--- src/rtl/spi_pkg.sv ---
// spi_pkg: shared types, constants and chip-select decode for spi_master.
// Optional feature macro: SPI_MASTER_PARITY_EN (adds one even-parity bit to each frame direction).
package spi_pkg;

    typedef enum logic [2:0] {
        ST_IDLE,
        ST_SETUP,
        ST_TX,
        ST_RX,
        ST_HOLD
    } spi_state_t;

    localparam int unsigned SPI_TX_BITS = 68;
    localparam int unsigned SPI_RX_BITS = 32;
    localparam int unsigned SPI_NUM_SLV = 3;
    localparam int unsigned SPI_CNT_W   = 7;

    localparam int unsigned SPI_SLV_ALU = 0;
    localparam int unsigned SPI_SLV_MUL = 1;
    localparam int unsigned SPI_SLV_BAS = 2;

`ifdef SPI_MASTER_PARITY_EN
    localparam int unsigned SPI_PAR_BITS = 1;
`else
    localparam int unsigned SPI_PAR_BITS = 0;
`endif

    localparam int unsigned SPI_TX_FRAME = SPI_TX_BITS + SPI_PAR_BITS;
    localparam int unsigned SPI_RX_FRAME = SPI_RX_BITS + SPI_PAR_BITS;

    // Command payload, MSB first on the wire
    typedef struct packed {
        logic [3:0]  opcode;
        logic [31:0] operand_a;
        logic [31:0] operand_b;
    } spi_req_t;

    // One-hot-low chip select for a slave index; invalid index selects nobody
    function automatic logic [SPI_NUM_SLV-1:0] spi_cs_decode(input logic [1:0] sel);
        logic [SPI_NUM_SLV-1:0] cs;
        cs = '1;
        case (sel)
            2'(SPI_SLV_ALU): cs = 3'b110;
            2'(SPI_SLV_MUL): cs = 3'b101;
            2'(SPI_SLV_BAS): cs = 3'b011;
            default:         cs = '1;
        endcase
        return cs;
    endfunction

endpackage

--- src/rtl/spi_if.sv ---
// spi_if: CPU request/response handshake plus the shared SPI wires.
interface spi_if;
    logic        start;
    logic [1:0]  slave_sel;
    logic [3:0]  opcode;
    logic [31:0] operand_a;
    logic [31:0] operand_b;
    logic        busy;
    logic        done;
    logic [31:0] result;
    logic        err;
    logic        sclk;
    logic        mosi;
    logic        miso;
    logic [2:0]  cs_n;

    modport master (
        input  start, slave_sel, opcode, operand_a, operand_b, miso,
        output busy, done, result, err, sclk, mosi, cs_n
    );

    modport slave (
        output start, slave_sel, opcode, operand_a, operand_b, miso,
        input  busy, done, result, err, sclk, mosi, cs_n
    );
endinterface

--- src/rtl/spi_clkgen.sv ---
// spi_clkgen: SCK divider; toggles sclk every CLK_DIV clocks while enabled and
// flags the clock on which a rising or falling SCK edge is due.
module spi_clkgen #(
    parameter int unsigned CLK_DIV = 2
) (
    input  logic clock,
    input  logic reset,
    input  logic en_i,
    input  logic sck_en_i,
    output logic sclk_o,
    output logic rise_tick_c,
    output logic fall_tick_c
);
    localparam int unsigned DIV_W = 8;

    logic [DIV_W-1:0] cnt_q;
    logic             sclk_q;
    logic             half_c;

    assign half_c      = en_i && (cnt_q == DIV_W'(CLK_DIV - 1));
    assign rise_tick_c = half_c && !sclk_q;
    assign fall_tick_c = half_c && sclk_q;
    assign sclk_o      = sclk_q;

    // Half-period counter; sclk held low when disabled or when toggling is masked
    always_ff @(posedge clock or negedge reset) begin
        if (!reset) begin
            cnt_q  <= '0;
            sclk_q <= 1'b0;
        end else if (!en_i) begin
            cnt_q  <= '0;
            sclk_q <= 1'b0;
        end else if (half_c) begin
            cnt_q <= '0;
            if (sck_en_i) begin
                sclk_q <= !sclk_q;
            end
        end else begin
            cnt_q <= cnt_q + DIV_W'(1);
        end
    end
endmodule

--- src/rtl/spi_master.sv ---
// spi_master: mode-0 SPI initiator that ships a command frame to one coprocessor
// slave and shifts its 32-bit result back. Optional macro: SPI_MASTER_PARITY_EN.
module spi_master
    import spi_pkg::*;
#(
    parameter int unsigned CLK_DIV = 2
) (
    input  logic clock,
    input  logic reset,
    spi_if.master bus
);
    spi_state_t                state_q;
    logic [SPI_CNT_W-1:0]      bit_cnt_q;
    logic [SPI_TX_FRAME-2:0]   tx_sr_q;
    logic [SPI_RX_FRAME-1:0]   rx_sr_q;
    logic                      busy_q;
    logic                      done_q;
    logic [SPI_RX_BITS-1:0]    result_q;
    logic                      mosi_q;
    logic [SPI_NUM_SLV-1:0]    cs_n_q;

    spi_req_t                  req_c;
    logic [SPI_TX_FRAME-1:0]   frame_c;
    logic                      clk_en_c;
    logic                      sck_en_c;
    logic                      rise_tick_c;
    logic                      fall_tick_c;
    logic                      sclk_w;

    // Assemble the outgoing frame from the live request inputs
    always_comb begin
        req_c = '{opcode: bus.opcode, operand_a: bus.operand_a, operand_b: bus.operand_b};
`ifdef SPI_MASTER_PARITY_EN
        frame_c = {req_c, ^req_c};
`else
        frame_c = req_c;
`endif
    end

    // SCK runs from SETUP through HOLD; HOLD only waits out a half-period with SCK low
    assign clk_en_c = (state_q != ST_IDLE);
    assign sck_en_c = (state_q != ST_HOLD);

    spi_clkgen #(.CLK_DIV(CLK_DIV)) u_clkgen (
        .clock       (clock),
        .reset       (reset),
        .en_i        (clk_en_c),
        .sck_en_i    (sck_en_c),
        .sclk_o      (sclk_w),
        .rise_tick_c (rise_tick_c),
        .fall_tick_c (fall_tick_c)
    );

`ifdef SPI_MASTER_PARITY_EN
    logic err_q;
    assign bus.err = err_q;
`else
    assign bus.err = 1'b0;
`endif

    // Transaction FSM with shift registers; mosi changes on falling SCK, miso sampled on rising
    always_ff @(posedge clock or negedge reset) begin
        if (!reset) begin
            state_q   <= ST_IDLE;
            bit_cnt_q <= '0;
            tx_sr_q   <= '0;
            rx_sr_q   <= '0;
            busy_q    <= 1'b0;
            done_q    <= 1'b0;
            result_q  <= '0;
            mosi_q    <= 1'b0;
            cs_n_q    <= '1;
`ifdef SPI_MASTER_PARITY_EN
            err_q     <= 1'b0;
`endif
        end else begin
            done_q <= 1'b0;
            unique case (state_q)
                ST_IDLE: begin
                    // done_q blocks a start landing in the completion cycle
                    if (bus.start && !done_q && (bus.slave_sel <= 2'(SPI_SLV_BAS))) begin
                        tx_sr_q   <= frame_c[SPI_TX_FRAME-2:0];
                        mosi_q    <= frame_c[SPI_TX_FRAME-1];
                        cs_n_q    <= spi_cs_decode(bus.slave_sel);
                        busy_q    <= 1'b1;
                        bit_cnt_q <= '0;
                        state_q   <= ST_SETUP;
                    end
                end
                ST_SETUP: begin
                    if (rise_tick_c) begin
                        bit_cnt_q <= '0;
                        state_q   <= ST_TX;
                    end
                end
                ST_TX: begin
                    if (fall_tick_c) begin
                        if (bit_cnt_q == SPI_CNT_W'(SPI_TX_FRAME - 1)) begin
                            mosi_q    <= 1'b0;
                            bit_cnt_q <= '0;
                            state_q   <= ST_RX;
                        end else begin
                            mosi_q    <= tx_sr_q[SPI_TX_FRAME-2];
                            tx_sr_q   <= {tx_sr_q[SPI_TX_FRAME-3:0], 1'b0};
                            bit_cnt_q <= bit_cnt_q + SPI_CNT_W'(1);
                        end
                    end
                end
                ST_RX: begin
                    if (rise_tick_c) begin
                        rx_sr_q   <= {rx_sr_q[SPI_RX_FRAME-2:0], bus.miso};
                        bit_cnt_q <= bit_cnt_q + SPI_CNT_W'(1);
                    end else if (fall_tick_c && (bit_cnt_q == SPI_CNT_W'(SPI_RX_FRAME))) begin
                        bit_cnt_q <= '0;
                        state_q   <= ST_HOLD;
                    end
                end
                ST_HOLD: begin
                    if (rise_tick_c) begin
                        cs_n_q   <= '1;
                        result_q <= rx_sr_q[SPI_RX_FRAME-1 -: SPI_RX_BITS];
`ifdef SPI_MASTER_PARITY_EN
                        err_q    <= ^rx_sr_q;
`endif
                        done_q   <= 1'b1;
                        busy_q   <= 1'b0;
                        state_q  <= ST_IDLE;
                    end
                end
                default: state_q <= ST_IDLE;
            endcase
        end
    end

    assign bus.busy   = busy_q;
    assign bus.done   = done_q;
    assign bus.result = result_q;
    assign bus.sclk   = sclk_w;
    assign bus.mosi   = mosi_q;
    assign bus.cs_n   = cs_n_q;
endmodule

--- src/flat_wrapper.sv ---
// flat-port wrapper written by rule: the top's interface ports become plain ports
module spi_master_flat import spi_pkg::*;
#(
    parameter int unsigned CLK_DIV = 2
)
  (clock, reset, bus_start, bus_slave_sel, bus_opcode, bus_operand_a, bus_operand_b, bus_miso, bus_busy, bus_done, bus_result, bus_err, bus_sclk, bus_mosi, bus_cs_n);
  spi_if bus_i ();
  input  logic clock;
  input  logic reset;
  input wire logic [$bits(bus_i.start)-1:0] bus_start;
  input wire logic [$bits(bus_i.slave_sel)-1:0] bus_slave_sel;
  input wire logic [$bits(bus_i.opcode)-1:0] bus_opcode;
  input wire logic [$bits(bus_i.operand_a)-1:0] bus_operand_a;
  input wire logic [$bits(bus_i.operand_b)-1:0] bus_operand_b;
  input wire logic [$bits(bus_i.miso)-1:0] bus_miso;
  output wire logic [$bits(bus_i.busy)-1:0] bus_busy;
  output wire logic [$bits(bus_i.done)-1:0] bus_done;
  output wire logic [$bits(bus_i.result)-1:0] bus_result;
  output wire logic [$bits(bus_i.err)-1:0] bus_err;
  output wire logic [$bits(bus_i.sclk)-1:0] bus_sclk;
  output wire logic [$bits(bus_i.mosi)-1:0] bus_mosi;
  output wire logic [$bits(bus_i.cs_n)-1:0] bus_cs_n;
  assign bus_i.start = bus_start;
  assign bus_i.slave_sel = bus_slave_sel;
  assign bus_i.opcode = bus_opcode;
  assign bus_i.operand_a = bus_operand_a;
  assign bus_i.operand_b = bus_operand_b;
  assign bus_i.miso = bus_miso;
  assign bus_busy = bus_i.busy;
  assign bus_done = bus_i.done;
  assign bus_result = bus_i.result;
  assign bus_err = bus_i.err;
  assign bus_sclk = bus_i.sclk;
  assign bus_mosi = bus_i.mosi;
  assign bus_cs_n = bus_i.cs_n;
  spi_master #(.CLK_DIV(CLK_DIV)) u_core (.clock(clock), .reset(reset), .bus(bus_i));
endmodule
--- config.mk ---
export PLATFORM = asap7
export DESIGN_NAME = spi_master_flat
export DESIGN_NICKNAME = d
export VERILOG_FILES = /design/src/rtl/spi_pkg.sv /design/src/rtl/spi_if.sv /design/src/rtl/spi_clkgen.sv /design/src/rtl/spi_master.sv /design/src/flat_wrapper.sv
export SDC_FILE = /design/constraint.sdc
export NUM_CORES = 1
export LEC_CHECK = 0
export BUFFER_PORTS_ARGS = -buffer_cell BUFx2_ASAP7_75t_R
export CAP_MARGIN = 20
export CORE_MARGIN = 1
export CORE_UTILIZATION = 50
export CORNER = BC
export CTS_BUF_LIST = BUFx4_ASAP7_75t_R BUFx8_ASAP7_75t_R BUFx16f_ASAP7_75t_R
export DETAILED_ROUTE_END_ITERATION = 6
export PLACE_DENSITY = 0.84
export SLEW_MARGIN = 20
export SYNTH_ARGS = -nofsm -noshare
export SYNTH_HDL_FRONTEND = slang
export SYNTH_HIERARCHICAL = 1
export SYNTH_MINIMUM_KEEP_SIZE = 0
export SYNTH_SLANG_ARGS = --single-unit
--- constraint.sdc ---
# times in ps, capacitances in fF
create_clock -name clock -period 320 [get_ports clock]
set_input_delay 64 -clock clock [delete_from_list [all_inputs] [get_ports clock]]
set_output_delay 64 -clock clock [all_outputs]
set_load 1 [all_outputs]
--- asap7_excerpts/config.mk ---
# From asap7/config.mk (excerpt)
# The design's config.mk overrides what is set with ?=.
export DONT_USE_CELLS          = *x1p*_ASAP7* *xp*_ASAP7*
export DONT_USE_CELLS          += SDF* ICG*
export IO_PLACER_H             ?= M4
export IO_PLACER_V             ?= M5
export MIN_ROUTING_LAYER       ?= M2
export MIN_CLK_ROUTING_LAYER   ?= M4
export MAX_ROUTING_LAYER       ?= M7
--- asap7_excerpts/tech.lef ---
# From asap7/lef/asap7_tech_1x_201209.lef (excerpt)
LAYER M1
  TYPE ROUTING ;
  DIRECTION VERTICAL ;
  PITCH 0.036 ;
  WIDTH 0.018 ;
END M1
LAYER M2
  TYPE ROUTING ;
  DIRECTION HORIZONTAL ;
  WIDTH 0.018 ;
  PITCH 0.045 0.036 ;
END M2
LAYER M3
  TYPE ROUTING ;
  DIRECTION VERTICAL ;
  PITCH 0.036 ;
  WIDTH 0.018 ;
END M3
LAYER M4
  TYPE ROUTING ;
  DIRECTION HORIZONTAL ;
  PITCH 0.048 ;
  WIDTH 0.024 ;
END M4
LAYER M5
  TYPE ROUTING ;
  DIRECTION VERTICAL ;
  PITCH 0.048 ;
  WIDTH 0.024 ;
END M5
LAYER M6
  TYPE ROUTING ;
  DIRECTION HORIZONTAL ;
  PITCH 0.064 ;
  WIDTH 0.032 ;
END M6
LAYER M7
  TYPE ROUTING ;
  DIRECTION VERTICAL ;
  PITCH 0.064 ;
  WIDTH 0.032 ;
  TYPE ROUTING ;
  DIRECTION VERTICAL ;
END M7
# From asap7/lef/asap7sc7p5t_28_R_1x_220121a.lef (excerpt)
SITE asap7sc7p5t
  CLASS CORE ;
  SIZE 0.054 BY 0.270 ;
END asap7sc7p5t
--- asap7_excerpts/setRC.tcl ---
# From asap7/setRC.tcl (excerpt)
# kohm/um and fF/um, for estimates until the routed wires are extracted.
set_layer_rc -layer M2 -resistance 4.62311E-02 -capacitance 1.84542E-01
set_layer_rc -layer M3 -resistance 3.63251E-02 -capacitance 1.53955E-01
set_layer_rc -layer M4 -resistance 2.03083E-02 -capacitance 1.89434E-01
set_layer_rc -layer M5 -resistance 1.93005E-02 -capacitance 1.71593E-01
set_layer_rc -layer M6 -resistance 1.18619E-02 -capacitance 1.76146E-01
set_layer_rc -layer M7 -resistance 1.25311E-02 -capacitance 1.47030E-01
set_wire_rc -signal -resistance 3.23151E-02 -capacitance 1.73323E-01
set_wire_rc -clock -resistance 5.13971E-02 -capacitance 1.44549E-01
--- asap7_excerpts/cells.lib ---
/* An excerpt, not the whole library; the values are those that the flow read. Cells: for some kinds
   of gate, the type with the most instances after synthesis (run 1). It also covers part of the
   worst setup path after layout (run 1). Delay tables are given for some arcs of that path. Further
   tables are examples, with their first few index points only. Units and nominal conditions, the
   same in each file, are given once. Other cells, attributes and tables are omitted. */
/* asap7/lib/NLDM/asap7sc7p5t_AO_RVT_FF_nldm_211120.lib.gz */
library (asap7sc7p5t_AO_RVT_FF_nldm_211120) {
  delay_model : table_lookup;
  capacitive_load_unit (1,ff);
  leakage_power_unit : "1pW";
  time_unit : "1ps";
  voltage_unit : "1V";
  nom_temperature : 0;
  nom_voltage : 0.77;
  operating_conditions (PVT_0P77V_0C) {
    process : 1;
    temperature : 0;
    voltage : 0.77;
  }
  cell (AO21x1_ASAP7_75t_R) {
    area : 0.08748;
    leakage_power () {
      value : 82.0151;
    }
    pin (Y) {
      direction : output;
      function : "(A1 * A2) + (B)";
    }
    pin (A1) {
      direction : input;
      capacitance : 0.620008;
    }
    pin (A2) {
      direction : input;
      capacitance : 0.634173;
    }
    pin (B) {
      direction : input;
      capacitance : 0.634463;
    }
  }
}
/* asap7/lib/NLDM/asap7sc7p5t_OA_RVT_FF_nldm_211120.lib.gz */
library (asap7sc7p5t_OA_RVT_FF_nldm_211120) {
  lu_table_template (delay_template_7x7_x1) {
    variable_1 : input_net_transition;
    variable_2 : total_output_net_capacitance;
  }
  cell (OA21x2_ASAP7_75t_R) {
    area : 0.10206;
    leakage_power () {
      value : 118.393;
    }
    pin (Y) {
      direction : output;
      function : "(A1 * B) + (A2 * B)";
      timing () {
        related_pin : "A2";
        timing_sense : positive_unate;
        timing_type : combinational;
        cell_rise (delay_template_7x7_x1) {
          index_1 ("5, 10, 20, 40, 80, 160, 320");
          index_2 ("1.44, 2.88, 5.76, 11.52, 23.04, 46.08, 92.16");
          values ( \
            "15.2143, 17.7537, 22.1247, 30.0631, 45.4002, 75.8248, 136.576", \
            "16.5926, 19.1316, 23.4977, 31.4478, 46.7988, 77.2226, 137.975", \
            "19.3188, 21.8512, 26.2193, 34.1652, 49.5141, 79.9477, 140.704", \
            "23.0486, 25.6471, 30.0836, 38.1596, 53.4996, 83.9296, 144.691", \
            "27.9889, 30.6304, 35.08, 43.1209, 58.5988, 89.0958, 149.844", \
            "34.1235, 36.9987, 41.5767, 49.6588, 64.9275, 95.4723, 156.282", \
            "41.4966, 44.7201, 49.645, 57.9895, 73.3779, 103.632, 164.604" \
          );
        }
      }
    }
    pin (A1) {
      direction : input;
      capacitance : 0.618357;
    }
    pin (A2) {
      direction : input;
      capacitance : 0.64849;
    }
    pin (B) {
      direction : input;
      capacitance : 0.636321;
    }
  }
}
/* asap7/lib/NLDM/asap7sc7p5t_SIMPLE_RVT_FF_nldm_211120.lib.gz */
library (asap7sc7p5t_SIMPLE_RVT_FF_nldm_250407) {
  lu_table_template (delay_template_7x7) {
    variable_1 : input_net_transition;
    variable_2 : total_output_net_capacitance;
  }
  cell (NAND2x1_ASAP7_75t_R) {
    area : 0.08748;
    cell_leakage_power : 73.0228;
    leakage_power () {
      value : 73.0228;
    }
    pin (Y) {
      direction : output;
      function : "(!A) + (!B)";
    }
    pin (A) {
      direction : input;
      capacitance : 1.07898;
    }
    pin (B) {
      direction : input;
      capacitance : 1.08055;
    }
  }
  cell (NOR2x1_ASAP7_75t_R) {
    area : 0.08748;
    pin (Y) {
      direction : output;
      function : "(!A * !B)";
      timing () {
        related_pin : "B";
        timing_sense : negative_unate;
        timing_type : combinational;
        cell_rise (delay_template_7x7) {
          index_1 ("5, 10, 20, 40, 80, 160, 320");
          index_2 ("0.72, 1.44, 2.88, 5.76, 11.52, 23.04, 46.08");
          values ( \
            "5.97304, 7.93538, 11.7201, 19.1487, 33.8854, 63.3077, 122.093", \
            "7.35075, 9.4301, 13.2457, 20.7021, 35.4657, 64.9064, 123.721", \
            "9.11875, 11.9025, 16.3684, 23.8618, 38.6546, 68.128, 126.977", \
            "11.4874, 15.1058, 20.9371, 30.0901, 45.1159, 74.5354, 133.43", \
            "14.5919, 19.3293, 27.0275, 39.0425, 57.5385, 87.6138, 146.398", \
            "18.7822, 24.9336, 34.8863, 50.7146, 75.1764, 112.421, 172.605", \
            "24.3169, 32.3296, 45.2711, 65.9873, 98.0907, 147.468, 222.148" \
          );
        }
      }
    }
    pin (A) {
      direction : input;
      capacitance : 1.08944;
    }
    pin (B) {
      direction : input;
      capacitance : 1.10419;
    }
  }
}
/* asap7/lib/NLDM/asap7sc7p5t_SEQ_RVT_FF_nldm_220123.lib */
library (asap7sc7p5t_SEQ_RVT_FF_nldm_220123) {
  power_lut_template (passive_power_template_7x1) {
    variable_1 : input_transition_time;
  }
  cell (DFFASRHQNx1_ASAP7_75t_R) {
    area : 0.37908;
    leakage_power () {
      value : 190.671;
    }
    pin (QN) {
      direction : output;
      function : "IQN";
    }
    pin (CLK) {
      direction : input;
      capacitance : 0.503152;
      internal_power () {
        when : "(!D * !RESETN * !SETN * !QN)";
        rise_power (passive_power_template_7x1) {
          index_1 ("5, 10");
          values ( \
            "0.3345, 0.32966" \
          );
        }
      }
    }
    pin (D) {
      direction : input;
      capacitance : 0.623429;
    }
    pin (RESETN) {
      direction : input;
      capacitance : 0.802909;
    }
    pin (SETN) {
      direction : input;
      capacitance : 1.16446;
    }
    ff (IQN,IQNN) {
      clear : "!SETN";
      clocked_on : "CLK";
      next_state : "!D";
      preset : "!RESETN";
    }
  }
}
Cells and area after synthesis (run 1), for the excerpt's cell types

Cells by type:

| cell type        | number | area (sq um) |
|---|---|---|
| DFFASRHQNx1      | 156    | 59.136 |
| NAND2x1          | 113    | 9.885 |
| OA21x2           | 109    | 11.125 |
| AO21x1           | 75     | 6.561 |
| NOR2x1           | 72     | 6.299 |
| other types (30) | 244    | 21.914 |
| total            | 769    | 114.920 |

Worst setup path after layout (run 1), arc by arc

With extracted wires. A load is pins plus wire; the timer also models wire resistance, so a delay can differ from the table's value at that load.

Kind: register to register
Clock arrival at the launching flip-flop: 78.3 ps

Arcs:

| cell type   | pins      | edge in and out | input wire delay (ps) | slew at the input (ps) | load (fF) | cell delay (ps) |
|---|---|---|---|---|---|---|
| DFFASRHQNx1 | CLK to QN | rise to rise    | 0.0                   | 11.9                   | 12.26     | 75.0 |
| INVx1       | A to Y    | rise to fall    | 3.3                   | 85.1                   | 3.81      | 28.2 |
| OR3x4       | C to Y    | fall to fall    | 0.1                   | 38.0                   | 5.41      | 42.6 |
| BUFx6f      | A to Y    | fall to fall    | 0.1                   | 18.3                   | 103.26    | 30.7 |
| NOR2x1      | B to Y    | fall to rise    | 52.5                  | 180.7                  | 0.72      | 19.5 |
| AO21x1      | B to Y    | rise to rise    | 0.1                   | 29.4                   | 1.28      | 16.9 |
| OA21x2      | A2 to Y   | rise to rise    | 0.2                   | 14.0                   | 0.67      | 16.3 |

Arrival time: 363.8 ps
Data required time: 380.6 ps
Path slack: 16.8 ps

==> results list, run 1 <==
- Buf/Inv on CP: 2
- Cells with a size suffix above 1 make up 30.9% of the layout.
- The first global-routing pass estimated 3.38 mm of wire.
* Data arrival time at the worst-slack endpoint: 364 ps
- Startpoint type of the worst setup path: register
* Setup_tns: 0 ps
- The worst register-to-register path has a depth of 6.
* Maximum level of the CTS H-tree: 4
* Total track usage: 8.54%
- In this run, post-CTS repair resized a total of 0 instances.
- Data on the critical path is required at its endpoint by 381 ps.
* Die Area: 294 um2
* Cell Chain, Critical Path: INVx1 -> OR3x4 -> BUFx6f -> NOR2x1 -> AO21x1 -> OA21x2
- The tightest hold path in the finished design has a slack of 4.06 ps.
* Count of pins over their slew limit: 0
- Critical path endpoint category: register
- After clock tree synthesis, the clock-pin slew on the worst setup and hold paths is 13 ps.
* Power density normalized to cell area: 24,600 mW/mm2
- For this run, the register share of the synthesized area comes to 51.5%.
- For this run, the slowest stage of the critical path takes 75 ps.
- Setup repair after global routing left no endpoint under its margin.
- The net count of the finished layout is 1,095.
* Number of sinks on the clock net: 156
* Hold Fails Final Rpt: 0
- Number of optimization iterations in the first detailed-route pass: 4
- GR Overflow Total: 0
- Worst-margin pin slew: 193 ps
* Largest net degree at the start of global routing: 107
- For the final database, setup skew stands at 5.78 ps.
- Pin placement for this block handled 114 I/O pins.
- Worst Setup Path Type: reg -> reg
- Routability-driven placement finished with a final weighted congestion of 0.548.
- In this run the core area contains 55 standard-cell rows.
- Before CTS, the worst setup slack after placement is 36.3 ps.
- Compared with the post-synthesis result, the final layout area differs by 20.8%.
- Clock tree from TritonCTS: done
- Residual DRC count: 0
- Leakage power: 0.0693 uW
* Total wire length: 2.05 mm
* Maximum capacitance violations: 0
* CP top delay family: flip-flops
* Crit share post-route: 94.8%
- No sink is reached through more buffers than the 2 on the longest clock path.
- Final standard cell area without fillers: 139 um2
* Detailed placer's ending HPWL: 1.40 mm
- After clock tree synthesis, the flow added hold-fix buffers numbering 3.
* Worst-case register-to-register setup slack: 17 ps
- Total via count in the routed design: 7,614
- Post-Synthesis Mean Instance Area: 0.149 um2
- Number of nets with antenna violations after routing: 0
- 0 antenna diodes ended up in the layout.
- Total setup buffers inserted after CTS: 0
* Number of design-rule violations left by the first detailed-router iteration: 315
- Port-buffer cells: 112
- Counting flops with an async set or reset pin after synthesis yields a share of 100%.
* # setup viols final: 0
- Normalized max-slew margin: 39.6%
- FILL cells: 1,085
- WL/cell: 1.79 um
- Across the VDD grid, the largest voltage drop is 9.66 mV.
* Cell area after synthesis: 115 um2
* Post-Syn Instances: 769
- Result of the run: finished, final reports clean
- Worst-path cell with the longest stage delay: DFFASRHQNx1
- Post-synth cell types: 35
- Vias per cell: 6.66
- Final Worst Setup Slack: 16.8 ps
- Most used DFF post-synth: DFFASRHQNx1
- Post-synthesis register bit count: 156
* Number of buffers created by CTS: 17
* Reg2reg start: u_core/state_q[0]
- Derived from the worst setup path, the maximum achievable clock frequency is 3.30 GHz.
- Final period demand of the worst path: 303 ps
- In this run the worst hold path is classified as in -> async.
- Horizontal die dimension: 17.2 um
* Cell area reported after detailed placement: 130 um2
- Warnings from Yosys: 34
- DIE HEIGHT: 17.2 um
- Of all nets on the critical path, the largest fanout is 106.
- The worst register-to-register path ends at u_core/tx_sr_q[66].
- Clock tree synthesis selected as its root buffer the cell BUFx4.
- Initial core utilization: 51.2%
- The core region is 225 um2.
- Vias in the first global route: 7,015
- Clock latency at the later pin of the worst-skew pair: 79 ps
sequential cells by signal, summed over array words and instances, names as in the netlist:
name                    cells
u_core/bit_cnt_q            7
u_core/bus.busy             1
u_core/bus.cs_n             3
u_core/bus.done             1
u_core/bus.mosi             1
u_core/bus.result          32
u_core/rx_sr_q             32
u_core/state_q              3
u_core/tx_sr_q             67
u_core/u_clkgen/cnt_q       8
u_core/u_clkgen/sclk_o      1
logic make-up after synthesis:
logic type,Yosys count,synth area share (%)
AOI/OAI and AO/OA,231,20.5
xor gates and xnor gates,2,0.279
buffers and inverters,108,6.50
DFF,156,51.5
other,3,0.114
and+or+nand+nor,269,21.2
layout make-up:
| type | count | area (um2) | share of cell area (%) |
|---|---|---|---|
| Sequential cell | 156 | 59.1 | 42.6 |
| Multi-Input combinational cell | 502 | 48.2 | 34.7 |
| Timing Repair Buffer | 129 | 9.91 | 7.14 |
| Tie cell | 157 | 6.87 | 4.94 |
| Clock buffer | 17 | 5.23 | 3.77 |
| Clock inverter | 15 | 3.72 | 2.68 |
| Tap cell | 110 | 3.21 | 2.31 |
| Inverter | 58 | 2.57 | 1.85 |
synth_stat cells (2+ instances only):
| cell | instances | area [um2] |
|---|---|---|
| INVx1 | 57 | 2.49 |
| OA21x2 | 109 | 11.1 |
| DFFASRHQNx1 | 156 | 59.1 |
| XOR2x2 | 2 | 0.321 |
| AOI21x1 | 37 | 4.32 |
| OR4x1 | 5 | 0.510 |
| BUFx3 | 15 | 1.31 |
| AO21x1 | 75 | 6.56 |
| AND4x1 | 6 | 0.612 |
| OR3x1 | 7 | 0.612 |
| NOR3x1 | 3 | 0.481 |
| AO22x1 | 2 | 0.262 |
| OR5x1 | 3 | 0.350 |
| TIEHIx1 | 2 | 0.0875 |
| NAND2x1 | 113 | 9.89 |
| OAI22x1 | 3 | 0.437 |
| BUFx12f | 2 | 0.525 |
| BUFx2 | 23 | 1.68 |
| NOR2x1 | 72 | 6.30 |
| BUFx4f | 2 | 0.233 |
| OR2x2 | 4 | 0.350 |
| AND3x1 | 15 | 1.31 |
| AND2x2 | 37 | 3.24 |
| BUFx6f | 8 | 1.17 |
placed cells by master (no fill, tap or decap), types with 5 or more instances in the layout:
master	n
BUFx2	114
AND4x1	6
OR3x1	6
OR4x1	5
AOI21x1	37
NAND2x1	113
AND2x2	37
AND3x1	15
TIEHIx1	156
BUFx6f	5
BUFx16f	16
DFFASRHQNx1	156
AO21x1	75
OA21x2	109
NOR2x1	72
BUFx3	10
INVx1	56
routing by layer:
metal | routed length, um | up-vias | GRT usage [%]
M7 | 0 | - | 0
M6 | 0 | 0 | 0
M5 | 58 | 0 | 2.27
M4 | 193 | 66 | 2.85
M3 | 979 | 436 | 15.7
M2 | 818 | 4255 | 21.5
M1 | - | 2857 | -
worst max path at each step:
stage	start	endpoint	slack [ps]	cells after the start
finish	u_core/state_q[0]	u_core/tx_sr_q[66]	17	6
global route	u_core/u_clkgen/cnt_q[1]	u_core/rx_sr_q[6]	18	7
CTS	u_core/u_clkgen/cnt_q[1]	u_core/rx_sr_q[22]	29	7
detailed placement	u_core/u_clkgen/cnt_q[1]	u_core/rx_sr_q[15]	36	7
global placement	u_core/u_clkgen/cnt_q[1]	u_core/tx_sr_q[52]	43	8
floorplan	u_core/u_clkgen/cnt_q[1]	u_core/bit_cnt_q[4]	53	9
where the power goes:
| group | internal, uW | switching [uW] | total, uW |
|---|---|---|---|
| combinational | 648 | 472 | 1120 |
| clock | 529 | 388 | 917 |
| sequential | 1080 | 299 | 1380 |
| total | 2260 | 1160 | 3420 |
metrics by stage:
stage	total power, uW	utilization (%)	std cells
after global placement	2480	57.8	1109
after global routing	3520	61.9	1144
after floorplan	2370	-	923
final	3420	61.9	1144
after detailed placement	2500	57.8	1109
after CTS	3420	61.9	1144
(Power assumes the default switching activity.)
==> run 2, diff against run 1 <==
Settings changed: ABC_AREA from default to 1.
==> run 2 against run 1 <==
Net effect: non-clock buffer count rose by 6; synthesized cell count increased by 15%; utilization down 0.29 points; clock skew increased by 0.68 ps; global-route usage is 0.10 points higher; sequential cell count is the same; final area rose by 6.5%; area after synthesis increased by 6.6%; sequential power is essentially flat; critical endpoint is now u_core/tx_sr_q[57]; largest cell class unchanged.
==> results list, run 2 <==
- Port-buffer cells: 112
* # setup viols final: 0
- Total wire length: 2.14 mm
- The tightest hold path in the finished design has a slack of 2.89 ps.
- The top cell types in the final layout, fill and taps aside, are NOR2x1, DFFASRHQNx1, TIEHIx1, INVx1, BUFx2.
- Most common cell after layout, fill and taps aside: NOR2x1
* # rows: 57
- The via count of the first global-routing pass was 7,733.
* Internal power: 2490 uW
- Critical path endpoint category: register
- Share of the synthesized area in the top cell type: 48.3%
- Wire length on M3: 1.06 mm
* M4 WL: 220 um
* FILL cells: 1,208
- Crit share post-route: 96.5%
* Clock latency at the later pin of the worst-skew pair: 79 ps
* Total I/O pin count: 114
- The first global-routing pass estimated 3.56 mm of wire.
* Number of design-rule violations left by the first detailed-router iteration: 258
- Averaged over all synthesized cells, the footprint is 0.139 um2.
- Cell area after synthesis: 122 um2
* Startpoint type of the worst setup path: register
* Yosys top cell by area: DFFASRHQNx1
- Worst-margin pin slew: 178 ps
- Cells fill 61.6% of the core in the end.
* Total routed wire length on the M2 layer: 799 um
- The die is 17.6 um wide.
* Number of nets with antenna violations after routing: 0
* Placeable core area: 240 um2
* Count of pins over their slew limit: 0
* Net count of the finished layout: 1,217
- For this run, asynchronously set or reset flops after synthesis account for 100%.
* Part of the power in registers: 31.6%
* Die Area: 311 um2
* Cell area reported after detailed placement: 139 um2
- Data arrival time at the worst-slack endpoint: 369 ps
- After clock tree synthesis, the clock-pin slew on the worst setup and hold paths is 13 ps.
- Across the routed clock network, the largest skew measured is 6.46 ps.
* Setup_tns: 0 ps
- Hold Fails Final Rpt: 0
* Total area of multi-input combinational cells: 53.1 um2
- Warnings from Yosys: 34
- Number of buffers created by CTS: 17
- Detailed placer's ending HPWL: 1.50 mm
- For the finished layout, the period the worst path requires is 309 ps.
* Number of sinks on the clock net: 156
- The register with the most flip-flops in the layout has 67 of them.
- Across the VDD grid, the largest voltage drop is 15.6 mV.
- Synthesis produced 883 cells.
* P_sw: 1930 uW
- WL/cell: 1.68 um
- The min-delay analysis places its worst path in the category in -> async.
* Cell types with the largest area share after synthesis: DFFASRHQNx1, NOR2x1, AOI21x1, AO21x1, INVx1
- Maximum level of the CTS H-tree: 4
- Of the total power, combinational logic draws 47.6%.
* Top-count cell post-synth: NOR2x1
- Routed signal wires occupy layers up through M5.
- Entering global routing, the biggest net connects 133 pins.
- Power density normalized to cell area: 29,900 mW/mm2
- Counting flops per register, the top entry is u_core/tx_sr_q.
- Fraction of power spent switching nets: 43.7%
- In this run the register-to-register setup slack is 11 ps.
- Fraction of layout instances using a drive strength above 1: 19.7%
* Sequential Area: 59.1 um2
* Vias per cell: 6.37
- Post-synth cell types: 29
- Relative to the synthesized area, the layout overhead comes to 20.7%.
* Most used DFF post-synth: DFFASRHQNx1
- Weighted congestion reported at the end of routability-driven placement: 0.529
- The commonest cells after synthesis are NOR2x1, DFFASRHQNx1, INVx1.
* Residual DRC count: 0
- DIE HEIGHT: 17.6 um
- STA puts the critical path data required time at 380 ps.
- For this configuration, the core starts out at a cell density of 51.0%.
* Sequential-to-total area share from yosys stat: 48.3%
- Final standard cell area without fillers: 148 um2
- Maximum fanout encountered on the critical timing path: 52
- For this block, the via count after detailed routing is 8,091.
* Total track usage: 8.64%
* Clock power share: 20.8%
- The repair_antennas step left the layout with diodes totalling 0.
- Result of the run: finished, final reports clean
* Leakage power: 0.0679 uW
* RSZ-0062 raised after global routing: no
* Achievable Freq: 3.24 GHz
* Number of optimization iterations in the first detailed-route pass: 4
- Synthesis inferred 156 register bits.
* Root buffer cell: BUFx4
- Clock tree from TritonCTS: done
- Worst Setup Path Type: reg -> reg
- Maximum capacitance violations: 0
- After global routing the overflow that remains totals 0.
* Normalized max-slew margin: 44.5%
- CTS max path bufs: 2
==> run 2: cell count changes after synthesis, sizes merged, moves of 12 or more <==
cell,previous run,this run
AO21,75,110
NOR2,72,198
AND3,15,3
INV,58,138
AND2,38,4
OAI21,1,20
NAND2,113,46
AOI21,37,102
OA21,109,34
==> run 2: logic make-up (layout without fill, tap and decap cells) <==
family,count (synthesis),count (layout),synth area share [%]
AO/OA/AOI/OAI,267,267,22.4
XOR/XNOR,2,2,0.262
buffers and inverters,186,305,8.24
flip-flops,156,156,48.3
other,3,157,0.107
AND/OR/NAND/NOR,269,269,20.7
==> run 2: per-stage QoR <==
stage	total power (uW)	worst slack, ps	std cells
floorplan	3260	34.7	1037
global placement	3460	32.7	1232
detailed placement	3490	26.9	1232
CTS	4420	20.1	1269
global route	4570	2.84	1270
finish	4420	11.1	1270
==> run 2: layer usage <==
metal	track usage, %	up-vias
M7	0	-
M6	0	0
M5	2.10	0
M4	2.31	67
M3	17.0	448
M2	21.2	4456
M1	-	3120
==> run 2: cell type report <==
| cell class | count | share of cell area, % |
|---|---|---|
| clock inverters | 15 | 2.24 |
| multi-input cells | 538 | 35.9 |
| inverters | 138 | 4.17 |
| repair buffers | 135 | 7.25 |
| clock buffers | 17 | 3.54 |
| tie cells | 157 | 4.64 |
| flip-flops and latches | 156 | 40.0 |
| well taps | 114 | 2.25 |
==> run 2: worst paths after layout <==
check,startpoint,to,cells past startpoint
min in group clock,bus_operand_b[0],u_core/tx_sr_q[0],3
worst max register to register,u_core/state_q[0],u_core/tx_sr_q[57],12
worst min-delay path,reset,u_core/u_clkgen/sclk_o,3
worst min register to register,u_core/rx_sr_q[12],u_core/rx_sr_q[13],1
worst max-delay path,u_core/state_q[0],u_core/tx_sr_q[57],12
max in group asynchronous,reset,u_core/bit_cnt_q[5],4
==> run 2: timing repair <==
item                                    CTS  global route
endpoints found under the hold margin    14             0
endpoints found under the setup margin    0             1
hold buffers                              5             0
resized for setup                         0             1
setup buffers                             0             0
==> run 2: critical path: stages, from the launching register on <==
cell	delay [ps]
DFFASRHQNx1	62
NAND2x2	22
NOR2x1	18
INVx1	17
NAND2x2	9
NOR2x1	11
INVx1	9
NAND2x1	17
NAND2x2	15
NOR2x2	13
BUFx6f	29
NOR2x1	21
AOI21x1	13
==> run 2: power by group through the flow <==
| stage | clock network (uW) | logic (uW) | registers (uW) |
|---|---|---|---|
| 2_1_floorplan | 0 | 1880 | 1380 |
| 3_3_place_gp | 0 | 2050 | 1410 |
| 3_5_place_dp | 0 | 2080 | 1410 |
| 4_1_cts | 926 | 2090 | 1400 |
| 5_1_grt | 949 | 2200 | 1420 |
| 6_report | 920 | 2100 | 1400 |
==> run 3, diff against run 2 <==
Settings changed: RECOVER_POWER from default to 100.
==> run 3 against run 2 <==
Net effect: critical endpoint is now u_core/bus.result[20]; via count is 0.63% lower; largest power group unchanged; non-clock buffer count stayed put; global-route usage stayed put; sequential power hardly changed; routed wire length hardly changed; setup slack better by 1.1 ps; sequential cell count stayed put; critical path type unchanged; worst hold slack better by 0.96 ps; first-iteration DRC count is 11% lower; register-to-register slack hardly changed; clock skew is 0.080 ps higher.
==> results list, run 3 (synthesis gave the netlist of run 2 again) <==
- Net count of the finished layout: 1,217
- The repair_antennas step left the layout with diodes totalling 0.
- Total routed wire length on the M2 layer: 797 um
* GR Overflow Total: 0
* Number of sinks on the clock net: 156
- Data arrives at the worst endpoint at 379 ps.
- Final standard cell area without fillers: 147 um2
- Worst Setup Path Type: reg -> reg
- Total setup buffers inserted after CTS: 0
- The worst path uses 96.2% of the clock period.
* First-pass GRT wire length: 3.56 mm
* Syn-to-layout area delta: 20.4%
- STA classifies the critical path startpoint as a register.
- Wire length on M3: 1.05 mm
- Root buffer cell: BUFx4
- Row generation in the floorplan step produced 57 rows.
* Residual DRC count: 0
- Maximum fanout encountered on the critical timing path: 33
- Critical path endpoint category: register
- Final period demand of the worst path: 308 ps
* Clock latency at the later pin of the worst-skew pair: 79 ps
- Measured against its own limit, the worst slew margin works out to 18.2%.
- The via count of the first global-routing pass was 7,733.
- After detailed routing, the average wire length per cell comes to 1.68 um.
- The analysis attributes to cell leakage a power of 0.0674 uW.
- Maximum capacitance violations: 0
- Maximum level of the CTS H-tree: 4
- Horizontal die dimension: 17.6 um
- For the worst setup path, the data required time is 391 ps.
- Number of optimization iterations in the first detailed-route pass: 3
- The final route contains 8,040 vias.
- Clock-pin slew was measured on the worst setup and hold paths at 13 ps.
- The top cell types in the final layout, fill and taps aside, are NOR2x1, DFFASRHQNx1, TIEHIx1, INVx1, BUFx2.
* Achievable Freq: 3.25 GHz
- Port-buffer cells: 112
- The count of endpoints failing hold in the final timing report is 0.
* # setup viols final: 0
- In this run the deepest clock path goes through 2 buffers.
* Register name with the most flops: u_core/tx_sr_q
* M4 WL: 224 um
- The library cell used most frequently in the layout, excluding fill and tap cells, is NOR2x1.
* Clock skew: 6.54 ps
- Setup total negative slack on the finished layout was measured at 0 ps.
- In this run the count of I/O pins placed on the die edge is 114.
- Result of the run: finished, final reports clean
- Clock tree from TritonCTS: done
- Setup repair after global routing left no endpoint under its margin.
- Reg2reg start: u_core/u_clkgen/cnt_q[3]
- The final layout contains routed wiring with a total length of 2.14 mm.
- Endpoint of the lowest-slack register-to-register path: u_core/bus.result[20]
- Entering global routing, the biggest net connects 133 pins.
- In this run the vertical extent of the chip is 17.6 um.
* Vias per cell: 6.33
* Worst-case register-to-register setup slack: 12 ps
- Type of the most critical hold path: in -> async
* Die Area: 311 um2
- Number of design-rule violations left by the first detailed-router iteration: 229
- The worst register-to-register path has a depth of 11.
* Number of buffers created by CTS: 17
- After legalization and detailed placement, the total HPWL measured 1.50 mm.
- The number of max-slew violations in the final report was 0.
* Placeable core area: 240 um2
- Weighted congestion reported at the end of routability-driven placement: 0.529
- Worst-margin pin slew: 262 ps
- Number of nets with antenna violations after routing: 0
- The placed instances occupy a cell area of 139 um2.
- Total track usage: 8.64%
- Initial core utilization: 51.0%
* Fraction of layout instances using a drive strength above 1: 19.6%
* Number of flip-flops under the largest register name: 67
- IR Drop Worst-Case VDD: 15.6 mV
- Power spread over the standard cell area amounts to 29,900 mW/mm2.
[run 3: cell types whose count changed in the layout (fill, tap and decap cells not counted)]
| cell | change |
|---|---|
| AND2x2 | +1 |
| AND2x4 | -1 |
| BUFx2 | +6 |
| BUFx3 | -2 |
| BUFx4 | -1 |
| BUFx6f | -3 |
| INVx1 | +1 |
| INVx2 | -1 |
| NAND2x1 | +1 |
| NAND2x2 | -1 |
[run 3: layout make-up]
| class | count | area (um2) |
|---|---|---|
| Fill cell | 1217 | 92.7 |
| Sequential cell | 156 | 59.1 |
| Multi-Input combinational cell | 538 | 53.0 |
| Timing Repair Buffer | 135 | 10.4 |
| Tie cell | 157 | 6.87 |
| Inverter | 138 | 6.15 |
| Clock buffer | 17 | 5.23 |
| Tap cell | 114 | 3.32 |
| Clock inverter | 15 | 3.31 |
[run 3: power by group]
part           switching (uW)  leakage, uW  internal (uW)
clock                     390      0.00670            530
sequential                226       0.0177           1170
combinational            1310       0.0430            782
total                    1920       0.0674           2480
[run 3: through the flow]
step	utilization (%)	hold slack (ps)	instances	setup slack [ps]	power, uW
after floorplan	-	36.9	1037	34.7	3260
after global placement	57.7	37.9	1232	32.7	3460
after detailed placement	57.7	38.5	1232	26.9	3490
after CTS	61.4	2.27	1269	20.1	4420
after global routing	61.4	1.70	1270	3.43	4560
final	61.4	3.85	1270	12.2	4410
[run 3: layer usage]
metal / global-route usage (%) / vias up / share of wire, %
M1: - / 3120 / -
M3: 17.0 / 450 / 49
M5: 2.10 / 0 / 2.9
M7: 0 / - / 0
M2: 21.2 / 4405 / 37
M6: 0 / 0 / 0
M4: 2.31 / 65 / 10
[run 3: repair_timing]
| action | CTS | global route |
|---|---|---|
| hold buffers | 5 | 0 |
| endpoints found under the setup margin | 0 | 1 |
| gates resized for setup | 0 | 1 |
| hold endpoints to repair | 14 | 0 |
[run 3: worst max-delay path by stage]
stage                              from                    end  depth (start not counted)
6_report       u_core/u_clkgen/cnt_q[3]  u_core/bus.result[20]                         11
4_1_cts               u_core/state_q[0]      u_core/tx_sr_q[8]                         12
2_1_floorplan         u_core/state_q[0]    u_core/bit_cnt_q[6]                         12
3_3_place_gp          u_core/state_q[0]     u_core/tx_sr_q[17]                         12
3_5_place_dp          u_core/state_q[0]     u_core/tx_sr_q[17]                         12
5_1_grt               u_core/state_q[0]     u_core/tx_sr_q[50]                         12
[run 3: critical path: stages, from the launching register on]
cell and delay (ps):
DFFASRHQNx1 65, NAND2x2 18, NOR2x1 14, AND2x2 19, NAND2x1 12, NOR2x1 16, INVx1 28, NOR2x2 24
INVx3 11, BUFx3 36, NOR2x1 16, AO21x1 18
